===== src/rtl/shr_32_iter_pkg.sv =====
// Shared definitions for the iterative 32-bit right shifter.
package shr_32_iter_pkg;

    localparam int unsigned WIDTH  = 32;
    localparam int unsigned STAGES = 5;
    localparam int unsigned CNT_W  = 3;

    typedef enum logic [1:0] {
        ST_IDLE  = 2'd0,
        ST_SHIFT = 2'd1,
        ST_DONE  = 2'd2
    } state_t;

    // Shift v right by 2^k, filling vacated bits with 'fill'.
    function automatic logic [WIDTH-1:0] stage_shr(
        input logic [WIDTH-1:0] v,
        input logic [CNT_W-1:0] k,
        input logic             fill
    );
        logic [WIDTH-1:0] r;
        case (k)
            3'd0:    r = {fill, v[31:1]};
            3'd1:    r = {{2{fill}}, v[31:2]};
            3'd2:    r = {{4{fill}}, v[31:4]};
            3'd3:    r = {{8{fill}}, v[31:8]};
            3'd4:    r = {{16{fill}}, v[31:16]};
            default: r = v;
        endcase
        return r;
    endfunction

endpackage


===== src/rtl/mux_32.sv =====
// 32-bit 2:1 multiplexer.
module mux_32
    import shr_32_iter_pkg::*;
(
    input  logic             sel_i,
    input  logic [WIDTH-1:0] d0_i,
    input  logic [WIDTH-1:0] d1_i,
    output logic [WIDTH-1:0] y_o
);

    // Select d1 when sel is high, else d0.
    always_comb begin
        y_o = sel_i ? d1_i : d0_i;
    end

endmodule


===== src/rtl/shr_32_iter.sv =====
// Iterative 32-bit logical/arithmetic right shifter: one binary-weighted
// stage per cycle, fixed five-cycle latency, valid/ready handshakes.
module shr_32_iter
    import shr_32_iter_pkg::*;
(
    input  logic             clock,
    input  logic             reset,
    input  logic             in_valid,
    output logic             in_ready,
    input  logic [WIDTH-1:0] a,
    input  logic [WIDTH-1:0] b,
    input  logic             arith,
    output logic             out_valid,
    input  logic             out_ready,
    output logic [WIDTH-1:0] out
);

    state_t           state_q, state_d;
    logic [WIDTH-1:0] work_q, work_d;
    logic [CNT_W-1:0] cnt_q, cnt_d;
    logic [4:0]       shamt_q, shamt_d;
    logic             arith_q, arith_d;
    logic             over_q, over_d;

    logic             fill_bit;
    logic [WIDTH-1:0] shifted;
    logic [WIDTH-1:0] stage_val;

    // In arithmetic mode work_q[31] never changes while shifting, so it is
    // still the original a[31] and serves both stage fill and overshift fill.
    always_comb begin
        fill_bit = arith_q & work_q[31];
        shifted  = stage_shr(work_q, cnt_q, fill_bit);
    end

    mux_32 u_stage_mux (
        .sel_i (shamt_q[cnt_q]),
        .d0_i  (work_q),
        .d1_i  (shifted),
        .y_o   (stage_val)
    );

    // State, datapath and counter registers.
    always_ff @(posedge clock or negedge reset) begin
        if (!reset) begin
            state_q <= ST_IDLE;
            work_q  <= '0;
            cnt_q   <= '0;
            shamt_q <= '0;
            arith_q <= 1'b0;
            over_q  <= 1'b0;
        end else begin
            state_q <= state_d;
            work_q  <= work_d;
            cnt_q   <= cnt_d;
            shamt_q <= shamt_d;
            arith_q <= arith_d;
            over_q  <= over_d;
        end
    end

    // Next-state, datapath update and handshake outputs.
    always_comb begin
        state_d   = state_q;
        work_d    = work_q;
        cnt_d     = cnt_q;
        shamt_d   = shamt_q;
        arith_d   = arith_q;
        over_d    = over_q;
        in_ready  = 1'b0;
        out_valid = 1'b0;

        case (state_q)
            ST_IDLE: begin
                in_ready = 1'b1;
                if (in_valid) begin
                    work_d  = a;
                    shamt_d = b[4:0];
                    arith_d = arith;
                    over_d  = |b[31:5];
                    cnt_d   = '0;
                    state_d = ST_SHIFT;
                end
            end
            ST_SHIFT: begin
                cnt_d = cnt_q + 3'd1;
                if (cnt_q == CNT_W'(STAGES - 1)) begin
                    state_d = ST_DONE;
                    work_d  = over_q ? {WIDTH{fill_bit}} : stage_val;
                end else begin
                    work_d  = stage_val;
                end
            end
            ST_DONE: begin
                out_valid = 1'b1;
                if (out_ready) begin
                    state_d = ST_IDLE;
                end
            end
            default: begin
                state_d = ST_IDLE;
            end
        endcase
    end

    always_comb begin
        out = work_q;
    end

endmodule


===== config.mk =====
export PLATFORM = ihp-sg13g2
export DESIGN_NAME = shr_32_iter
export DESIGN_NICKNAME = d
export VERILOG_FILES = /design/src/rtl/shr_32_iter_pkg.sv /design/src/rtl/mux_32.sv /design/src/rtl/shr_32_iter.sv
export SDC_FILE = /design/constraint.sdc
export NUM_CORES = 1
export LEC_CHECK = 0
export ABC_AREA = 1
export BUFFER_PORTS_ARGS = -buffer_cell sg13g2_buf_4
export CAP_MARGIN = 25
export CORE_MARGIN = 22
export CORE_UTILIZATION = 45
export CTS_BUF_LIST = sg13g2_buf_2 sg13g2_buf_4 sg13g2_buf_8
export DETAILED_ROUTE_END_ITERATION = 6
export GPL_TIMING_DRIVEN = 0
export PLACE_DENSITY_LB_ADDON = 0.12
export SLEW_MARGIN = 10
export SYNTH_ARGS = -nofsm -noshare
export SYNTH_HDL_FRONTEND = slang
export SYNTH_SLANG_ARGS = --single-unit

===== constraint.sdc =====
create_clock -name clock -period 2.8 [get_ports clock]
set_clock_uncertainty 0.05 [all_clocks]
set_input_delay 0.28 -clock clock [delete_from_list [all_inputs] [get_ports clock]]
set_output_delay 0.28 -clock clock [all_outputs]
set_load 0.01 [all_outputs]

# --- After elaboration in Yosys (flattened, before gate mapping) ---
# Cells that the tools add are included.
op_classes:
  div: 0
  reduce_logical: 7
  mux: 16
  n_addsub: 1
  order_cmp: 1
  eq_ne: 9
  multipliers: 0
  shifts: 0
  bitwise_logic: 1
op_table:
  columns: ["operator", "count"]
  rows:
  - ["32-bit one-hot mux with 5 select lines", 1]
  - ["32-bit 2-to-1 mux", 4]
  - ["32-bit one-hot mux with 2 select lines", 1]
  - ["27-bit OR reduction", 1]
  - ["3-bit by 2-bit == test with 1-bit output, second input constant", 2]
  - ["2-bit 2-to-1 mux", 3]
  - ["2-bit inequality test, second input constant", 3]
  - ["2-bit one-hot mux with 3 select lines", 1]
  - ["3-bit one-hot mux with 2 select lines", 1]
  - ["3-bit by 4-bit less-than comparator with 1-bit output, second input constant", 1]
  - ["2-bit AND reduction", 2]
  - ["3-bit by 1-bit adder with 3-bit output, second input constant", 1]
  - ["1-bit binary-select mux with 3-bit select", 1]
  - ["3-bit by 1-bit == test with 1-bit output, second input constant", 1]
  - ["3-bit == test, second input constant", 1]
  - ["3-bit logical NOT", 1]
  - ["1-bit 2-to-1 mux", 3]
  - ["3-bit 2-to-1 mux", 1]
  - ["3-bit AND reduction", 1]
  - ["2-bit by 1-bit == test with 1-bit output, second input constant", 1]
  - ["2-bit == test, second input constant", 1]
  - ["2-bit logical NOT", 1]
  - ["2-bit nonzero test", 1]
  - ["1-bit AND", 1]
word_totals:
  rom_bits: 0
  input_bits: 69
  latchBits: 0
  n_memories: 0
  mem_bits_rw: 0
  reg_bits: 44

# --- Longest topological paths before layout ---
# Gate-level depths: netlist (run 1).
logic_depth:
  ltp_word: 6
  mapped_depth: 14
  mapped_depth_nobuf: 12

# --- Hierarchy ---
# From an unflattened synthesis (run 1), not the netlist that was laid out.
unflattened:
  hier_cells: 647
  area_unflattened_um2: 7707.0
by_module_without_submodules:
  columns: ["mod", "area_each_um2", "cells_each", "seq_area_each_um2", "n_inst"]
  rows:
  - ["shr_32_iter", 6505.8, 543, 2155.5, 1]
  - ["mux_32", 1201.1, 104, 0.0, 1]

# --- Worst setup path before layout (run 1) ---
# Ideal clock, no wire load.
synth_timing:
  kind: "flip-flop to flip-flop"
  startpoint: "reg cnt_q[2]"
  endpoint: "reg work_q[23], in the netlist out[23]"
  path_slack_ns: 1.696
  path_stages_with_launch: 13
  n_path_buf: 4
  setup_ns: 0.117
  arrival_time_ns: 0.937
  synth_period_minus_slack_ns: 1.104
  path_cell_list: "dfrbpq_1 -> buf_8 -> inv_8 -> nor3_2 -> buf_8 -> nand2_2 -> buf_4 -> buf_4 -> nand3_1 -> nand3_1 -> nand2_1 -> nand2_1 -> nand2_1"
synth_via:
  elab_chain_cells: 6
  word_cells_on_any_way: 12
synth_lines:
  columns: ["item", "line", "rtl"]
  rows:
  - ["start, declared", "shr_32_iter.sv:20", "logic [CNT_W-1:0] cnt_q, cnt_d;"]
  - ["start signal, assigned", "shr_32_iter.sv:55", "cnt_q <= cnt_d;"]
  - ["3-bit == test (tied with other cells)", "shr_32_iter_pkg.sv:21, shr_32_iter.sv:87", null]
  - ["32-bit one-hot mux with 5 select lines / 1-bit 2-to-1 mux (equally long branches)", "shr_32_iter_pkg.sv:21, shr_32_iter.sv:37", null]
  - ["32-bit 2-to-1 mux", "mux_32.sv:13", "y_o = sel_i ? d1_i : d0_i;"]
  - ["32-bit 2-to-1 mux", "shr_32_iter.sv:89", "work_d = over_q ? {WIDTH{fill_bit}} : stage_val;"]
  - ["32-bit 2-to-1 mux (*)", "shr_32_iter.sv:87", "if (cnt_q == CNT_W'(STAGES - 1)) begin"]
  - ["32-bit one-hot mux with 2 select lines (*)", "shr_32_iter.sv:73", "case (state_q)"]
  - ["end signal, assigned", "shr_32_iter.sv:54", "work_q <= work_d;"]
  - ["end, declared", "shr_32_iter.sv:19", "logic [WIDTH-1:0] work_q, work_d;"]
# Mark *: on every way between the ends. The rest lies on a longest branch, timed or not. The select of a mux whose other input is x is not followed.
# A chain may end at the register's enable or synchronous reset.

# --- Worst setup path after layout (run 1) ---
layout_timing:
  startpoint: "reg cnt_q[0]"
  endpoint: "reg work_q[23], in the netlist out[23]"
# The elaborated chain is that of the path after synthesis.

==> reports/qor.csv, run 1 <==
metric,value,unit
grt_overflow,0,
fin_nets,902,
htreeDepth,3,
netlist_instances,672,
worst-setup-path-type,reg -> reg,
critPathMaxStageDelay,0.20,ns
p_switching,2.270,mW
clockRootBuffer,buf_4,
synth_warnings,1,
power_density,545.5,mW/mm²
slew_violations,0,
maxSlewHeadroom,90.06,%
portBuffers,102,
area_growth,26.94,%
path_clk_slew,0.05,ns
wire_per_inst,26.01,µm
clk_latency,0.25,ns
postCtsHoldBufs,0,
setup_violations,0,
grt_start_max_net_pins,9,
seqPwrFrac,30.9,%
clkPwrFrac,5.7,%
rows,33,
cp_max_fo,8,
tightest_slew,0.2492,ns
finalHoldViolCount,0,
syn_area_per_cell,10.94,µm²
drt-total-wl,21.72,mm
grt_pass1_vias,4851,
switching_share,44.58,%
path_cells,buf_8 > buf_1 > nor3_2 > buf_8 > buf_1 > nand2_2 > nand2_2 > buf_8 > buf_1 > buf_8 > buf_1 > nand2_1 > nand3_1 > nand2_1 > nand2_1 > nand2_1,
via_count,4822,
antennaDiodeCount,0,
ys_seq_area_share,29.31,%
rsz0062_at_grt,false,
cp_top_family,buffers and inverters,
fin_hold_ws,0.1604,ns
worst_path_max_delay_cell,dfrbpq_1,
finish.utilization,58.61,%
cp.required,2.89,ns
dp_hpwl,17.54,mm
cts_tree,built,
cp-start-kind,flop,
fin_crit,2.057,ns
cts_buffer_depth,2,
post-cts-setup-buffer-count,0,
endpoint_kind,flop,
maxCapViolations,0,
fin_setup_tns,0,ns
peakVddDrop,10.34,mV
run_status,completed,
viasPerCell,5.775,
yosysUniqueCellTypes,23,
die_h,171.8,µm
drv_fanout,0,
firstDrtPassIters,5,
ant_nets,0,
hold_class,in -> reg,
grt_pass1_wl,33.21,mm
antenna_found_initial,0,
p_leak,466.0,nW
cts_made_buffers,9,
fmax,486.1,MHz
drive_gt1_share,19.52,%
taps,0,
post_cts_resized,0,
die-area,0.02953,mm²
fin_ws,0.7426,ns
power.total,5.092,mW
ys_ff_latch,44,
comb_power_share,63.5,%
grt_usage,10.16,%
arrival,2.14,ns
drtIter0Drc,357,
cts_sinks,44,
timing.final.crit_share,73.48,%
coreArea,0.01593,mm²
syn_nets,741,
gp_congestion,0.5889,
synth_area,0.007354,mm²
io_pins,103,
route.detailed.drc,0,
fp.dieW,171.8,µm
intPower,2.822,mW
crit_buf_inv,8,
pre_cts_ws,0.7869,ns
initial_utilization,46.17,%
## flip-flops by register name, summed over array words and instances (netlist names)
name,cells
state_q,2
shamt_q,5
arith_q,1
out,32
cnt_q,3
over_q,1
## logic make-up (layout without fill, tap and decap cells)
logic type / after synthesis / in the layout / share of synthesized area, %
buffers and inverters: 122 / 285 / 14.58
AND/OR/NAND/NOR: 430 / 430 / 46.21
flip-flops: 44 / 44 / 29.31
AO/OA/AOI/OAI: 73 / 73 / 9.154
multiplexers: 3 / 3 / 0.7402
## worst paths after layout
check	start	end	slack [ns]	cells past startpoint
min in group asynchronous	reset	out[23]	0.35	2
hold / removal	b[3]	shamt_q[3]	0.16	3
hold reg to reg	shamt_q[3]	shamt_q[3]	0.25	2
setup reg to reg	cnt_q[0]	out[23]	0.74	16
max in group asynchronous	reset	out[11]	1.80	4
setup / recovery	cnt_q[0]	out[23]	0.74	16
## metrics by stage
stage               std cells  instance area (µm²)
floorplan                 672                 7354
finish                    835                 9335
CTS                       835                 9335
detailed placement        822                 9183
global route              835                 9335
global placement          774                 8834
## layer usage
layer,share of wire [%],routed length [µm],vias to the layer above,track usage [%]
Metal1,-,-,2464,-
Metal5,0.40,87,-,0
Metal4,6.4,1394,16,0.5678
Metal2,48,10330,2130,24.46
Metal3,46,9909,212,16.57
## power by group through the flow
stage	Clock (mW)	Combinational, mW	Sequential (mW)
after floorplan	0	2.07	1.53
after global placement	0	2.96	1.58
after detailed placement	0	3.19	1.58
after CTS	0.297	3.21	1.57
after global routing	0.325	3.57	1.61
final	0.289	3.23	1.57
## Yosys cell counts, drive strengths merged
master / count / area, µm²
nor3: 6 / 68.95
o21ai: 30 / 272.2
nand4: 2 / 21.77
dfrbpq: 44 / 2156
nor2b: 6 / 54.43
nand2: 258 / 1894
nand3: 92 / 834.6
inv: 73 / 415.5
nand2b: 3 / 27.22
mux2: 3 / 54.43
nor2: 56 / 420.9
nor4: 7 / 76.20
a21oi: 43 / 401.0
buf: 49 / 656.8
## cell type report
| type | count | area, µm² |
|---|---|---|
| repair buffers | 150 | 1829 |
| flip-flops and latches | 44 | 2156 |
| inverters | 73 | 415.5 |
| fillers | 950 | 6592 |
| plain buffers | 49 | 656.8 |
| multi-input cells | 506 | 4126 |
| clock inverters | 4 | 21.77 |
| clock buffers | 9 | 130.6 |
## worst min-delay path: cells and delay by family
family	cells	cell delay (ns)
buffers and inverters	1	0.06
AND/OR/NAND/NOR	1	0.05
AO/OA/AOI/OAI	1	0.03
## cell usage in the layout (no fill, tap or decap), types with 6 or more instances in the layout
cell and count:
nor2b_1 6, nand2_1 252, nand2_2 6, nor2_1 52, inv_1 73, a21oi_1 41, buf_1 63, dfrbpq_1 44
nand3_1 92, buf_2 10, o21ai_1 30, buf_8 12, buf_4 123, nor4_1 7
Power figures use the tool's default switching activity.
==> run 2, diff against run 1 <==
==> constraint.sdc (replaced) <==
create_clock -name clock -period 1.89 [get_ports clock]
set_clock_uncertainty 0.05 [all_clocks]
set_input_delay 0.189 -clock clock [delete_from_list [all_inputs] [get_ports clock]]
set_output_delay 0.189 -clock clock [all_outputs]
set_load 0.01 [all_outputs]
==> reports/qor.csv, run 2 (same netlist as run 1, synthesis figures left out) <==
metric,value,unit
cts_tree,built,
r2r_start,cnt_q[0],
cp-endpoint,out[23],
reg2reg_depth,16,
grt_pass1_vias,4848,
worst-setup-path-type,reg -> reg,
dp_hpwl,17.54,mm
via_count,4842,
htreeDepth,3,
gp_congestion,0.5889,
viasPerCell,5.799,
die-area,0.02953,mm²
grt_usage,10.16,%
fin_ws,0.1229,ns
path_clk_slew,0.05,ns
antennaDiodeCount,0,
p_leak,464.8,nW
cp_max_fo,8,
cp-start-kind,flop,
slew_violations,0,
die_h,171.8,µm
finalHoldViolCount,0,
drive_gt1_share,20.84,%
r2r_end,out[23],
initial_utilization,46.17,%
layout_commonest_cell,nand2_1,
drtIter0Drc,362,
wire_per_inst,26.06,µm
arrival,1.85,ns
peakVddDrop,33.66,mV
ant_nets,0,
cts_buffer_depth,2,
setup_violations,0,
r2r_slack,0.12,ns
startpoint,cnt_q[0],
firstDrtPassIters,5,
fin_nets,902,
endpoint_kind,flop,
taps,0,
cts_sinks,44,
grt_overflow,0,
rsz0062_at_grt,false,
timing.final.crit_share,93.50,%
largest_reg_flops,32,
layout_common_cells,"nand2_1, buf_4, nand3_1, inv_1",
seqPwrFrac,30.8,%
maxCapViolations,0,
fmax,565.9,MHz
tightest_slew,0.2532,ns
fin_crit,1.767,ns
route.detailed.drc,0,
drv_fanout,0,
clk_latency,0.25,ns
antenna_found_initial,0,
grt_start_max_net_pins,9,
maxSlewHeadroom,89.90,%
fin_setup_tns,0,ns
grt_pass1_wl,33.22,mm
hold_path_startpoint,b[3],
portBuffers,102,
comb_power_share,63.6,%
post-cts-setup-buffer-count,0,
drt-total-wl,21.76,mm
fin_hold_ws,0.07134,ns
pre_cts_ws,-0.1231,ns
cts_made_buffers,9,
clkPwrFrac,5.6,%
clockRootBuffer,buf_4,
power.total,7.578,mW
p_switching,3.369,mW
io_pins,103,
area_growth,27.21,%
hold_class,in -> reg,
intPower,4.209,mW
cp.required,1.98,ns
switching_share,44.45,%
power_density,810.0,mW/mm²
run_status,completed,
fp.dieW,171.8,µm
coreArea,0.01593,mm²
rows,33,
==> run 2: repair_timing <==
item                                    CTS  global route
gates resized for setup                   6             5
hold buffers                              0             0
endpoints found under the setup margin    8            13
endpoints found under the hold margin     0             0
==> run 2: cell type report <==
type / count / area [µm²]
Clock buffer: 9 / 130.6
Buffer: 49 / 656.8
Sequential cell: 44 / 2156
Multi-Input combinational cell: 506 / 4126
Clock inverter: 4 / 21.77
Inverter: 73 / 415.5
Timing Repair Buffer: 150 / 1849
Fill cell: 951 / 6572
==> run 2: metal layers <==
metal | share of wire, % | wire length, µm | vias to the layer above | track usage (%)
Metal5 | 0.38 | 82 | - | 0
Metal4 | 6.3 | 1378 | 15 | 0.5678
Metal3 | 46 | 9956 | 232 | 16.57
Metal2 | 48 | 10350 | 2126 | 24.48
Metal1 | - | - | 2469 | -
==> run 2: worst max-delay path, stage by stage, from the launching register on <==
cell and delay, ns:
dfrbpq_1 0.20, buf_8 0.08, buf_2 0.13, nor3_2 0.13
buf_8 0.10, buf_2 0.11, nand2_2 0.09, nand2_2 0.06
buf_8 0.08, buf_2 0.13, buf_8 0.10, buf_2 0.12
nand2_1 0.07, nand3_1 0.05, nand2_1 0.06, nand2_1 0.04
nand2_1 0.05
==> run 2: per-stage QoR <==
stage | area [µm²] | utilization [%] | std cells
final | 9355 | 58.74 | 835
after global routing | 9355 | 58.74 | 835
after CTS | 9346 | 58.68 | 835
after detailed placement | 9183 | 57.66 | 822
after global placement | 8834 | 55.47 | 774
after floorplan | 7354 | - | 672
==> run 2: power groups by stage <==
stage	combinational (mW)	clock (mW)	sequential (mW)
global route	5.32	0.481	2.39
finish	4.82	0.426	2.33
detailed placement	4.72	0	2.35
global placement	4.39	0	2.34
CTS	4.77	0.440	2.33
floorplan	3.06	0	2.27
==> run 2: worst min path at each step <==
stage | endpoint | cells after the start | slack (ns)
detailed placement | shamt_q[1] | 2 | 0.24
global placement | shamt_q[0] | 2 | 0.23
CTS | shamt_q[3] | 3 | 0.06
floorplan | shamt_q[0] | 2 | 0.22
global route | shamt_q[0] | 3 | 0.06
finish | shamt_q[3] | 3 | 0.07
==> run 3, diff against run 2 <==
--- a/config.mk
+++ b/config.mk
@@ -6,12 +6,12 @@
 export NUM_CORES = 1
 export LEC_CHECK = 0
 export ABC_AREA = 1
-export BUFFER_PORTS_ARGS = -buffer_cell sg13g2_buf_4
 export CAP_MARGIN = 25
 export CORE_MARGIN = 22
 export CORE_UTILIZATION = 45
 export CTS_BUF_LIST = sg13g2_buf_2 sg13g2_buf_4 sg13g2_buf_8
 export DETAILED_ROUTE_END_ITERATION = 6
+export DONT_BUFFER_PORTS = 1
 export GPL_TIMING_DRIVEN = 0
 export PLACE_DENSITY_LB_ADDON = 0.12
 export SLEW_MARGIN = 10
==> reports/qor.csv, run 3 (same netlist as run 1, synthesis figures left out) <==
metric,value,unit
hold_class,in -> async,
io_pins,103,
layout_commonest_cell,nand2_1,
htreeDepth,3,
cts_made_buffers,9,
via_count,4485,
ant_nets,0,
fin_nets,800,
fin_setup_tns,0,ns
cp_max_fo,8,
viasPerCell,6.119,
timing.final.crit_share,95.44,%
die_h,171.8,µm
arrival,1.89,ns
reg2reg_depth,17,
firstDrtPassIters,5,
initial_utilization,46.17,%
cp-start-kind,flop,
r2r_slack,0.09,ns
r2r_start,cnt_q[2],
grt_overflow,0,
coreArea,0.01593,mm²
instances_no_fill,733,
grt_pass1_wl,30.77,mm
layout_common_cells,"nand2_1, nand3_1, inv_1, nor2_1, buf_1",
post-cts-setup-buffer-count,0,
drt-total-wl,20.61,mm
path_clk_slew,0.05,ns
worst-setup-path-type,reg -> reg,
route.detailed.drc,0,
area_growth,8.019,%
clockRootBuffer,buf_4,
finalHoldViolCount,8,
maxCapViolations,0,
drv_fanout,1,
fp.dieW,171.8,µm
fill_cells,1021,
run_status,finished with violations,
grt_start_max_net_pins,45,
antennaDiodeCount,0,
setup_violations,0,
rows,33,
critPathMaxStageDelay,0.20,ns
drtIter0Drc,249,
dp.cells,712,
endpoint_kind,flop,
cts_tree,built,
slew_violations,0,
gp_congestion,0.6173,
grt_pass1_vias,4401,
grt_usage,9.474,%
die-area,0.02953,mm²
fmax,554.4,MHz
fin_hold_ws,-0.003059,ns
final_cell_area,0.007943,mm²
fin_crit,1.804,ns
worst_path_max_delay_cell,dfrbpq_1,
multi_input_area,0.004126,mm²
cts_buffer_depth,2,
seqCellArea,0.002156,mm²
wire_per_inst,28.11,µm
antenna_found_initial,0,
dp_hpwl,16.31,mm
tightest_slew,0.2912,ns
rsz0062_at_grt,false,
portBuffers,0,
largest_reg_flops,32,
taps,0,
violations,"hold timing, fanout limit",
clk_latency,0.25,ns
cts_sinks,44,
r2r_end,out[23],
cp.required,1.98,ns
path_cells,buf_8 > inv_8 > buf_2 > nor3_2 > buf_8 > buf_2 > nand2_2 > nand2_2 > buf_8 > buf_2 > buf_8 > buf_2 > nand2_1 > nand3_1 > nand2_1 > nand2_1 > nand2_1,
drive_gt1_share,9.550,%
maxSlewHeadroom,88.39,%
place_area,0.007644,mm²
-- run 3: changes by cell type in the layout (fill, tap and decap cells not counted), sizes merged --
cell / delta
buf: -110
dlygate4sd3: +8
-- run 3: area by class of cell --
type,count,area share (%)
Buffer,49,8.269
Clock buffer,9,1.645
Clock inverter,4,0.2741
Inverter,73,5.231
Multi-Input combinational cell,506,51.94
Sequential cell,44,27.14
Timing Repair Buffer,48,5.505
-- run 3: metal layers --
metal	track usage [%]	routed length [µm]	share of wire, %	vias up
Metal1	-	-	-	2269
Metal5	0	48	0.23	-
Metal3	15.96	9716	47	185
Metal4	0.1893	1137	5.5	4
Metal2	22.51	9705	47	2027
-- run 3: worst max-delay path by stage --
stage / start / cells past startpoint / endpoint / slack [ns]
5_1_grt: cnt_q[2] / 17 / out[22] / 0.009
3_3_place_gp: out[31] / 10 / out[23] / 0.64
4_1_cts: cnt_q[2] / 17 / out[27] / 0.001
6_report: cnt_q[2] / 17 / out[23] / 0.09
2_1_floorplan: cnt_q[2] / 12 / out[23] / 0.79
3_5_place_dp: cnt_q[1] / 16 / out[27] / -0.14
-- run 3: repair_timing --
action                                 4_1_cts  5_1_grt
endpoints found under the hold margin        2        6
resized for setup                            4        5
hold buffers                                 2        6
setup endpoints to repair                    8       14
-- run 3: stage by stage --
| stage | setup WS, ns | utilization (%) |
|---|---|---|
| floorplan | 0.7860 | - |
| global placement | 0.6384 | 46.17 |
| detailed placement | -0.1380 | 48.00 |
| CTS | 0.0009994 | 49.20 |
| global route | 0.009470 | 49.87 |
| finish | 0.08609 | 49.87 |
-- run 3: critical path: cells and delay by family, from the launching register on --
| family | cells | cell delay (ns) |
|---|---|---|
| buf+inv | 9 | 0.88 |
| simple gates | 8 | 0.55 |
| flops | 1 | 0.20 |
Power of run 3 is left out: the tool's default activity adds up to more than one toggle a clock period on the data nets, which glitch-free logic cannot reach.
